`src/rtl/cat_scene_pkg.sv`:
```
// ============================================================================
// Module : cat_scene_pkg
// Brief  : Shared encodings for the cat scene sequencer (arm pose, mode, FSM).
// Rev    : 1.0  initial release
// ============================================================================
`default_nettype none

package cat_scene_pkg;

    typedef enum logic [1:0] {
        ARM_REST = 2'd0,
        ARM_UP   = 2'd1,
        ARM_DOWN = 2'd2
    } arm_state_t;

    typedef enum logic [1:0] {
        MODE_STILL     = 2'd0,
        MODE_WAVE      = 2'd1,
        MODE_WALK      = 2'd2,
        MODE_WAVE_WALK = 2'd3
    } scene_mode_t;

    function automatic logic mode_waves(input scene_mode_t m);
        return (m == MODE_WAVE) || (m == MODE_WAVE_WALK);
    endfunction

    function automatic logic mode_walks(input scene_mode_t m);
        return (m == MODE_WALK) || (m == MODE_WAVE_WALK);
    endfunction

    // Waving alternates UP/DOWN after leaving REST; any non-waving mode parks the arm.
    function automatic arm_state_t arm_next(input arm_state_t cur, input scene_mode_t m);
        if (!mode_waves(m)) begin
            return ARM_REST;
        end
        return (cur == ARM_UP) ? ARM_DOWN : ARM_UP;
    endfunction

endpackage

`default_nettype wire

```
`src/rtl/frame_step_div.sv`:
```
// ============================================================================
// Module : frame_step_div
// Brief  : Frame-tick rising-edge detector and programmable step divider.
// Rev    : 1.0  initial release
// ============================================================================
`default_nettype none

module frame_step_div (
    input  logic       clk,
    input  logic       rst_n,
    input  logic       frame_tick,
    input  logic       pause,
    input  logic [2:0] speed,
    output logic       frame_evt,
    output logic       step
);

    logic       r_tick_d;
    logic       r_live;
    logic [2:0] r_div;
    logic       w_rise;

    // r_live masks the first cycle after reset so a tick already high at release is not an edge.
    assign w_rise    = frame_tick & ~r_tick_d & r_live;
    assign frame_evt = w_rise & ~pause;
    assign step      = frame_evt & (speed <= r_div);

    always_ff @(posedge clk or negedge rst_n) begin
        if (!rst_n) begin
            r_tick_d <= 1'b0;
            r_live   <= 1'b0;
            r_div    <= 3'd0;
        end else begin
            r_tick_d <= frame_tick;
            r_live   <= 1'b1;
            if (frame_evt) begin
                r_div <= step ? 3'd0 : r_div + 3'd1;
            end
        end
    end

endmodule

`default_nettype wire

```
`src/rtl/cat_scene_sequencer.sv`:
```
// ============================================================================
// Module : cat_scene_sequencer
// Brief  : Per-frame cat sprite animation: arm wave FSM, walk offset, blink.
//          Blink logic present only when CAT_SCENE_BLINK_EN is defined.
// Rev    : 1.0  initial release
// ============================================================================
`default_nettype none

module cat_scene_sequencer
    import cat_scene_pkg::*;
#(
    parameter int X_MAX        = 127,
    parameter int BLINK_PERIOD = 60,
    parameter int BLINK_LEN    = 6
) (
    input  logic       clk,
    input  logic       rst_n,
    input  logic       frame_tick,
    input  logic [1:0] mode,
    input  logic [2:0] speed,
    input  logic       pause,
    output logic [1:0] arm_pose,
    output logic       eyes_open,
    output logic [7:0] x_off
);

    localparam logic [7:0] c_X_MAX    = 8'(X_MAX);
    localparam logic [7:0] c_X_MAX_M1 = 8'(X_MAX - 1);

    logic        w_frame_evt;
    logic        w_step;
    scene_mode_t w_mode;
    scene_mode_t r_mode;
    arm_state_t  r_arm;
    logic [7:0]  r_x;
    logic        r_dir_left;

    frame_step_div u_div (
        .clk        (clk),
        .rst_n      (rst_n),
        .frame_tick (frame_tick),
        .pause      (pause),
        .speed      (speed),
        .frame_evt  (w_frame_evt),
        .step       (w_step)
    );

    // The live input governs the event being evaluated; r_mode keeps the last sampled value.
    assign w_mode = w_frame_evt ? scene_mode_t'(mode) : r_mode;

    always_ff @(posedge clk or negedge rst_n) begin
        if (!rst_n) begin
            r_mode     <= MODE_STILL;
            r_arm      <= ARM_REST;
            r_x        <= 8'd0;
            r_dir_left <= 1'b0;
        end else if (w_frame_evt) begin
            r_mode <= w_mode;
            if (w_step) begin
                r_arm <= arm_next(r_arm, w_mode);
                if (mode_walks(w_mode)) begin
                    if (r_dir_left) begin
                        if (r_x == 8'd0) begin
                            r_dir_left <= 1'b0;
                            r_x        <= 8'd1;
                        end else begin
                            r_x <= r_x - 8'd1;
                        end
                    end else begin
                        if (r_x == c_X_MAX) begin
                            r_dir_left <= 1'b1;
                            r_x        <= c_X_MAX_M1;
                        end else begin
                            r_x <= r_x + 8'd1;
                        end
                    end
                end
            end
        end
    end

    assign arm_pose = r_arm;
    assign x_off    = r_x;

`ifdef CAT_SCENE_BLINK_EN
    localparam int                c_BW    = (BLINK_PERIOD > 2) ? $clog2(BLINK_PERIOD) : 1;
    localparam logic [c_BW-1:0]   c_LAST  = c_BW'(BLINK_PERIOD - 1);
    localparam logic [c_BW-1:0]   c_CLOSE = c_BW'(BLINK_PERIOD - BLINK_LEN);

    logic [c_BW-1:0] r_blink;
    logic            r_eyes;

    // Eye state follows the counter phase seen at the event, before it advances.
    always_ff @(posedge clk or negedge rst_n) begin
        if (!rst_n) begin
            r_blink <= '0;
            r_eyes  <= 1'b1;
        end else if (w_frame_evt) begin
            r_eyes  <= (r_blink < c_CLOSE);
            r_blink <= (r_blink == c_LAST) ? '0 : r_blink + 1'b1;
        end
    end

    assign eyes_open = r_eyes;
`else
    assign eyes_open = 1'b1;
`endif

endmodule

`default_nettype wire

```
`config.mk`:
```
export PLATFORM = asap7
export DESIGN_NAME = cat_scene_sequencer
export DESIGN_NICKNAME = d
export VERILOG_FILES = /design/src/rtl/cat_scene_pkg.sv /design/src/rtl/frame_step_div.sv /design/src/rtl/cat_scene_sequencer.sv
export SDC_FILE = /design/constraint.sdc
export NUM_CORES = 1
export LEC_CHECK = 0
export BUFFER_PORTS_ARGS = -buffer_cell BUFx2_ASAP7_75t_R
export CORE_MARGIN = 2
export CORE_UTILIZATION = 45
export CORNER = TC
export DETAILED_ROUTE_END_ITERATION = 10
export PLACE_DENSITY_LB_ADDON = 0.3
export SYNTH_ARGS = -nofsm -noshare
export SYNTH_HDL_FRONTEND = slang
export SYNTH_HIERARCHICAL = 1
export SYNTH_MINIMUM_KEEP_SIZE = 0
export SYNTH_SLANG_ARGS = --single-unit
```
`constraint.sdc`:
```
# times in ps, capacitances in fF
create_clock -name clk -period 1020 [get_ports clk]
set_input_delay 102 -clock clk [delete_from_list [all_inputs] [get_ports clk]]
set_output_delay 102 -clock clk [all_outputs]
set_load 3 [all_outputs]
```
==> reports/results.ini, run 1 <==
[yosys]
netlist_area_um2 = 15.8
synth_warnings = 33
synth_seq_cells = 16
synth_top_area_cell = DFFASRHQNx1
async_flop_share = 1.00
synth_cell_types = 34
synth_fa_ha_area_frac = 0
synthSimpleGateAreaFrac = 0.210
synth-compound-area-share = 0.249
synth.top_cell.area_share = 0.383
synthFlopType = DFFASRHQNx1
yosys.area_share.xor_xnor = 0.0506
synthTopCellsByArea = DFFASRHQNx1, OA22x2, INVx1
syn_area_per_cell_um2 = 0.139
synth_comb_area_leader = compound AO/OA/AOI/OAI gates
ys_seq_area_frac = 0.383
syn_inst = 114

[final_layout]
final_cells = 184
final_cell_mix = BUFx2, TIEHIx1, INVx1, DFFASRHQNx1
syn_to_final_growth_pct = 16.7
final_common_cell = BUFx2
drive_gt1_frac = 0.310
diodes = 0
fillCellCount = 185
layout.nets = 153

[critical_path]
worstPathRequired_ps = 1046
cp-end-kind = register
crit_arrival_ps = 379
critPathMaxStageDelay_ps = 82
crit_chain = OA22x2 -> AO22x1 -> NOR2x1 -> AND3x1 -> AND5x1 -> OA21x2 -> AO221x2
critPathMaxFanout = 9
start_kind = register
crit_path_top_delay_cell = DFFASRHQNx1
crit_type = register to register
worst_r2r_path_depth = 7

[clock_tree]
cts_tree = built
cts_sinks = 16
cts-resized-gates = 0
path_clk_slew_ps = 26
cts_buffers = 3
postCtsSetupBuffers = 0
cts_buffer_depth = 2
clock_latency_ps = 43
cts_root_buf = BUFx2
ctsHoldBuffers = 0
cts_max_level = 1

[drt]
num_vias = 1148
drt-pass1-iter-count = 3
drt-initial-drc-count = 19
route.detailed.drc = 0
wl_um = 290
drtAntennaViolNets = 0
routedWlPerCell_um = 1.58
viasPerCell = 6.24

[sta]
fin_ws_ps = 668
fin_crit_sh = 0.346
hold_violations = 0
maxSlewHeadroom = 0.660
worstMarginPinSlew_ps = 109
rsz0062_at_grt = no
finalSetupTns_ps = 0
period_needed_ps = 352
drv_slew = 0
finalSetupViolCount = 0
fin_skew_ps = 3.69
fmax_mhz = 2840

[placed_design]
port_buffers = 18
dpl.hpwl_um = 234
dp_slack_ps = 630
gp_congestion = 0.485
dp.cells = 181

[flow_run]
maxCapViolCount = 0

[global_routing]
grt_max_degree = 17
grt_pass1_vias = 1060
grt_pass1_wl_um = 476
gr-total-overflow = 0
grtUsageTotal = 0.0360

[floorplanning]
die_area_um2 = 98.6
die_h_um = 9.93
coreArea_um2 = 33.1
rows = 21
initial_utilization = 0.479
io_pins = 20
fp.dieW_um = 9.93

[outcome]
status = complete, no violations

[power]
p_leak_nw = 13.4
switchingPower_uw = 13.1
vdd_ir_drop_max_mv = 1.03
clockPowerShare = 0.233
power.internal_uw = 23.2
power_frac_seq = 0.490
switching_share = 0.360
finalPower_uw = 36.3
pwr-share-comb = 0.278
power_density_nw_per_um2 = 1960

[hold_path]
holdPathStages = 1
hp-class = input pin to register

## through the flow
step | util | hold slack (ps) | instance area [um2]
finish | 0.559 | 58.2 | 18.5
global route | 0.559 | 55.1 | 18.5
CTS | 0.559 | 57.0 | 18.5
detailed placement | 0.552 | 67.7 | 18.3
global placement | 0.552 | 68.8 | 18.3
floorplan | - | 63.5 | 16.5
## worst max-delay path, delay by kind of cell, from the launching register on
family,cells,cell delay (ps)
AND/OR/NAND/NOR,3,135
flip-flops,1,82
AO/OA/AOI/OAI,4,119
## registers in the layout, indices dropped and copies added (netlist names)
register / cells
arm_pose: 2
r_dir_left: 1
u_div/r_div: 3
u_div/r_live: 1
u_div/r_tick_d: 1
x_off: 8
## layout make-up
cell class,count,area [um2],share of cell area
Tie cell,18,0.787,0.0426
Clock buffer,3,0.219,0.0118
Inverter,17,0.802,0.0434
Multi-Input combinational cell,70,8.06,0.436
Sequential cell,16,6.07,0.328
Tap cell,42,1.22,0.0663
Timing Repair Buffer,18,1.31,0.0710
## final timing paths
kind | from | end | slack, ps
max | u_div/r_div[2]$_DFFE_PN0P_ | x_off[6]$_DFFE_PN0P_ | 668
min | frame_tick | u_div/r_tick_d$_DFF_PN0_ | 58
max reg2reg | u_div/r_div[2]$_DFFE_PN0P_ | x_off[6]$_DFFE_PN0P_ | 668
min reg2reg | x_off[7]$_DFFE_PN0P_ | x_off[7]$_DFFE_PN0P_ | 67
max in group asynchronous | rst_n | x_off[0]$_DFFE_PN0P_ | 937
min in group asynchronous | rst_n | x_off[6]$_DFFE_PN0P_ | 60
## cells by family after synthesis
| logic type | Yosys count |
|---|---|
| xor gates and xnor gates | 5 |
| AOI/OAI and AO/OA | 33 |
| DFF | 16 |
| other | 2 |
| and+or+nand+nor | 32 |
| buffers and inverters | 26 |
## cells in the mapped netlist, types with 2 or more instances
master,n
OR4x1,2
AO21x1,7
AO221x1,2
AOI21x1,3
OA21x2,4
OAI21x1,2
AND5x1,3
OA22x2,7
OR3x1,2
NOR3x1,3
NAND2x1,7
BUFx2,4
AO22x1,2
BUFx3,3
AND4x1,4
INVx1,16
XNOR2x2,4
TIEHIx1,2
AND3x1,5
DFFASRHQNx1,16
AND2x2,2
AO32x1,2
## layer usage
layer  part of all wire  wire [um]  GRT usage  up-vias
M3                 0.53        155     0.0745       59
M4                0.086         25     0.0131       17
M5                0.041         12     0.0121        0
M7                    0          0          0        -
M6                    0          0          0        0
M2                 0.34         98     0.0748      629
M1                    -          -          -      443
## power by group through the flow
| stage | combinational [mW] | sequential (mW) | clock [mW] |
|---|---|---|---|
| 2_1_floorplan | 0.00923 | 0.0172 | 0 |
| 3_3_place_gp | 0.00996 | 0.0181 | 0 |
| 3_5_place_dp | 0.0101 | 0.0182 | 0 |
| 4_1_cts | 0.0101 | 0.0177 | 0.00870 |
| 5_1_grt | 0.0106 | 0.0179 | 0.00930 |
| 6_report | 0.0101 | 0.0178 | 0.00844 |
Note: power is estimated with default switching activity, not from simulation.
==> run 2, diff against run 1 <==
==> constraint.sdc (replaced) <==
# times in ps, capacitances in fF
create_clock -name clk -period 329 [get_ports clk]
set_input_delay 32.9 -clock clk [delete_from_list [all_inputs] [get_ports clk]]
set_output_delay 32.9 -clock clk [all_outputs]
set_load 3 [all_outputs]
==> run 2 against run 1 <==
Routed wire length up 5.2%. Critical endpoint unchanged. Clock power rose to 4.5 times the previous value. Non-clock buffer count up 6. Largest cell class unchanged. Global-route usage up 0.21 points.
==> reports/results.ini, run 2 (synthesis results as in run 1) <==
[outcome]
status = complete, no violations

[hold_path]
hp-class = input pin to register

[drt]
viasPerCell = 6.21
drtAntennaViolNets = 0
num_vias = 1187
routedWlPerCell_um = 1.60
route.detailed.drc = 0
drt-pass1-iter-count = 3
drt-initial-drc-count = 28
wl_um = 305

[sta]
drv_slew = 0
hold_violations = 0
period_needed_ps = 315
whs_ps = 4.54
maxSlewHeadroom = 0.656
fin_skew_ps = 4.34
finalSetupTns_ps = 0
finalSetupViolCount = 0
fmax_mhz = 3170
fin_crit_sh = 0.958
worstMarginPinSlew_ps = 110
rsz0062_at_grt = no

[clock_tree]
cts_tree = built
cts_max_level = 1
cts_sinks = 16
path_clk_slew_ps = 31
cts_root_buf = BUFx2
cts_buffer_depth = 2
clock_latency_ps = 45
cts_buffers = 3

[floorplanning]
coreArea_um2 = 33.1
die_h_um = 9.93
initial_utilization = 0.479
io_pins = 20
rows = 21
fp.dieW_um = 9.93
die_area_um2 = 98.6

[power]
vdd_ir_drop_max_mv = 3.90
p_leak_nw = 14.6
power_density_nw_per_um2 = 6570

[critical_path]
crit_arrival_ps = 346
worstPathRequired_ps = 360
critPathMaxFanout = 5
start_kind = register
cp-end-kind = register
crit_type = register to register

[flow_run]
maxCapViolCount = 0

[global_routing]
grt_pass1_wl_um = 498
gr-total-overflow = 0
grt_pass1_vias = 1157
grtUsageTotal = 0.0381
grt_max_degree = 17

[final_layout]
design_area_um2 = 19.1
final_cells = 191
largest_reg_flops = 8
drive_gt1_frac = 0.342
layout.nets = 159
fillCellCount = 179
diodes = 0
final_cell_mix = BUFx2, TIEHIx1, INVx1, DFFASRHQNx1
final_common_cell = BUFx2
syn_to_final_growth_pct = 20.9

[placed_design]
dp.cells = 185
gp_congestion = 0.499
port_buffers = 18
dpl.hpwl_um = 237
place_area_um2 = 18.6

[run 2: worst paths after layout]
kind,from,end,slack (ps),cells after the start
setup / recovery,u_div/r_div[0]$_DFFE_PN0P_,x_off[6]$_DFFE_PN0P_,14,7
hold / removal,frame_tick,u_div/r_tick_d$_DFF_PN0_,5,2
setup reg to reg,u_div/r_div[0]$_DFFE_PN0P_,x_off[6]$_DFFE_PN0P_,14,7
hold reg to reg,x_off[7]$_DFFE_PN0P_,x_off[7]$_DFFE_PN0P_,69,1
max in group asynchronous,rst_n,u_div/r_tick_d$_DFF_PN0_,300,2
min in group asynchronous,rst_n,x_off[6]$_DFFE_PN0P_,6,2
[run 2: critical path, stage by stage (launching register included)]
cell	delay, ps
DFFASRHQNx1	76
AO22x1	39
AO22x1	38
NOR2x1	29
AND3x1	34
AND5x1	42
OA21x2	22
AO221x2	20
[run 2: area by class of cell]
class | count | area [um2] | share of cell area
tie cells | 18 | 0.787 | 0.0411
clock buffers | 4 | 0.394 | 0.0206
well taps | 42 | 1.22 | 0.0640
flip-flops and latches | 16 | 6.07 | 0.317
repair buffers | 24 | 1.81 | 0.0944
inverters | 17 | 0.802 | 0.0419
multi-input cells | 70 | 8.06 | 0.421
[run 2: layer usage]
metal	wire, um	global-route usage	up-vias
M7	0	0	-
M6	0	0	0
M5	15	0.0146	0
M4	20	0.0123	18
M3	166	0.0857	59
M2	102	0.0712	654
M1	-	-	456
[run 2: metrics by stage]
| step | setup slack [ps] | total power [mW] | util |
|---|---|---|---|
| 2_1_floorplan | 1.70 | 0.0818 | - |
| 3_3_place_gp | 21.8 | 0.0876 | 0.563 |
| 3_5_place_dp | 14.9 | 0.0883 | 0.563 |
| 4_1_cts | 14.3 | 0.127 | 0.579 |
| 5_1_grt | 5.33 | 0.130 | 0.579 |
| 6_report | 13.9 | 0.126 | 0.579 |
[run 2: power by group]
group          switching, mW  internal, mW  total (mW)
registers            0.00684        0.0468      0.0536
clock network         0.0189        0.0196      0.0384
logic                 0.0170        0.0166      0.0336
[run 2: timing repair]
action                     4_1_cts  5_1_grt
hold buffers                     2        0
hold endpoints to repair        17        0
setup buffers                    0        0
resized for setup                0        0
setup endpoints to repair        0        0
==> run 3, diff against run 2 <==
==> constraint.sdc (replaced) <==
# times in ps, capacitances in fF
create_clock -name clk -period 329 [get_ports clk]
set_input_delay 32.9 -clock clk [delete_from_list [all_inputs] [get_ports clk]]
set_output_delay 32.9 -clock clk [all_outputs]
set_load 10 [all_outputs]
==> run 3 against run 2 <==
Global-route usage about the same. Cell count shrank 1.0%. Sequential power is 0.7% higher. Core utilization down 0.75 points. Routed wire length is 1.3% lower. Combinational power rose by 13%. Die area unchanged. Fmax increased by 1.9%. Via count fell by 2.1%. Clock skew is 1.0 ps lower. First-iteration DRC count fell by 64%. Largest power group unchanged.
==> reports/results.ini, run 3 (synthesis results as in run 1) <==
[sta]
fin_crit_sh = 0.940
fin_skew_ps = 3.33
whs_ps = 6.48
hold_violations = 0
fmax_mhz = 3230
finalSetupTns_ps = 0
maxSlewHeadroom = 0.651
drv_slew = 0
period_needed_ps = 309
finalSetupViolCount = 0
fin_ws_ps = 19.8
rsz0062_at_grt = no
worstMarginPinSlew_ps = 112

[clock_tree]
cts_buffer_depth = 2
clock_latency_ps = 43
cts_root_buf = BUFx2
path_clk_slew_ps = 27
cts_max_level = 1
cts-resized-gates = 0
cts_buffers = 3
cts_tree = built
cts_sinks = 16

[drt]
wl_m4_um = 19
viasPerCell = 6.15
wl_m2_um = 99
m3_length_um = 167
drtAntennaViolNets = 0
drt-pass1-iter-count = 2
wl_um = 301
route.detailed.drc = 0
routedWlPerCell_um = 1.59
drt-initial-drc-count = 10
num_vias = 1162

[floorplanning]
initial_utilization = 0.479
io_pins = 20
rows = 21
die_area_um2 = 98.6
fp.dieW_um = 9.93
coreArea_um2 = 33.1
die_h_um = 9.93

[final_layout]
final_cell_mix = BUFx2, TIEHIx1, INVx1, DFFASRHQNx1
largest_reg_flops = 8
seq_area_um2 = 6.07
fillCellCount = 190
diodes = 0
drive_gt1_frac = 0.340
multiInputGateArea_um2 = 8.08
final_common_cell = BUFx2
syn_to_final_growth_pct = 19.3
layout.nets = 158

[power]
p_leak_nw = 14.2
power_density_nw_per_um2 = 6250
switching_share = 0.382
vdd_ir_drop_max_mv = 3.02
switchingPower_uw = 45.1
clockPowerShare = 0.221
power_frac_seq = 0.457
power.internal_uw = 73.1
pwr-share-comb = 0.322

[global_routing]
m3_usage = 0.0882
globalRoutem4Util = 0.0135
grt_pass1_wl_um = 505
gr-total-overflow = 0
top_usage_layer = M3
grt_max_degree = 17
grtUsagem2 = 0.0691
grtUsageTotal = 0.0385
grt_pass1_vias = 1164

[placed_design]
gp_congestion = 0.503
dp_slack_ps = 23.2
dpl.hpwl_um = 240
port_buffers = 18

[flow_run]
maxCapViolCount = 0

[critical_path]
cp-end-kind = register
critPathMaxFanout = 5
start_kind = register
crit_arrival_ps = 338
crit_type = register to register
worstPathRequired_ps = 358

[outcome]
status = complete, no violations

[hold_path]
hp-class = input pin to register

-- run 3: cell types whose count changed in the layout (fill, tap and decap cells not counted), sizes merged --
cell | before | now
BUF | 28 | 26
-- run 3: power groups by stage --
stage | clock network [mW] | registers (mW) | logic [mW]
final | 0.0261 | 0.0540 | 0.0380
after global routing | 0.0292 | 0.0546 | 0.0398
after CTS | 0.0267 | 0.0540 | 0.0382
after detailed placement | 0 | 0.0553 | 0.0377
after global placement | 0 | 0.0549 | 0.0371
after floorplan | 0 | 0.0532 | 0.0335
-- run 3: final timing paths --
check / startpoint / endpoint / slack, ps / cells after the start
worst max register to register: u_div/r_div[0]$_DFFE_PN0P_ / x_off[6]$_DFFE_PN0P_ / 20 / 7
worst min-delay path: frame_tick / u_div/r_tick_d$_DFF_PN0_ / 6 / 2
worst max-delay path: u_div/r_div[0]$_DFFE_PN0P_ / x_off[6]$_DFFE_PN0P_ / 20 / 7
max in group asynchronous: rst_n / x_off[2]$_DFFE_PN0P_ / 299 / 2
worst min register to register: x_off[7]$_DFFE_PN0P_ / x_off[7]$_DFFE_PN0P_ / 67 / 1
min in group asynchronous: rst_n / x_off[6]$_DFFE_PN0P_ / 7 / 2
-- run 3: final cells by class --
class / count / area share
clock buffer: 3 / 0.0116
sequential: 16 / 0.321
multi-input combinational: 70 / 0.427
tap: 42 / 0.0648
tie: 18 / 0.0417
timing repair buffer: 23 / 0.0910
inverter: 17 / 0.0424
-- run 3: stage by stage --
step	std cells	cell area [um2]	util	total power [mW]
2_1_floorplan	130	16.6	-	0.0867
3_3_place_gp	184	18.5	0.560	0.0921
3_5_place_dp	184	18.5	0.560	0.0930
4_1_cts	189	18.9	0.571	0.119
5_1_grt	189	18.9	0.571	0.124
6_report	189	18.9	0.571	0.118
-- run 3: critical path, cell delays in order, from the launching register on --
cell and delay, ps:
DFFASRHQNx1 76, AO22x1 40, AO22x2 34, NOR2x1 26, AND3x1 34, AND5x1 43, OA21x2 23, AO221x2 20
-- run 3: per-layer routing --
| metal | up-vias | share of wire |
|---|---|---|
| M1 | 453 | - |
| M2 | 637 | 0.33 |
| M3 | 53 | 0.55 |
| M4 | 19 | 0.063 |
| M5 | 0 | 0.047 |
| M6 | 0 | 0 |
| M7 | - | 0 |
-- run 3: timing repair --
| item | CTS | global route |
|---|---|---|
| endpoints found under the hold margin | 17 | 0 |
| setup buffers | 0 | 0 |
| setup endpoints to repair | 0 | 0 |
| hold buffers | 2 | 0 |
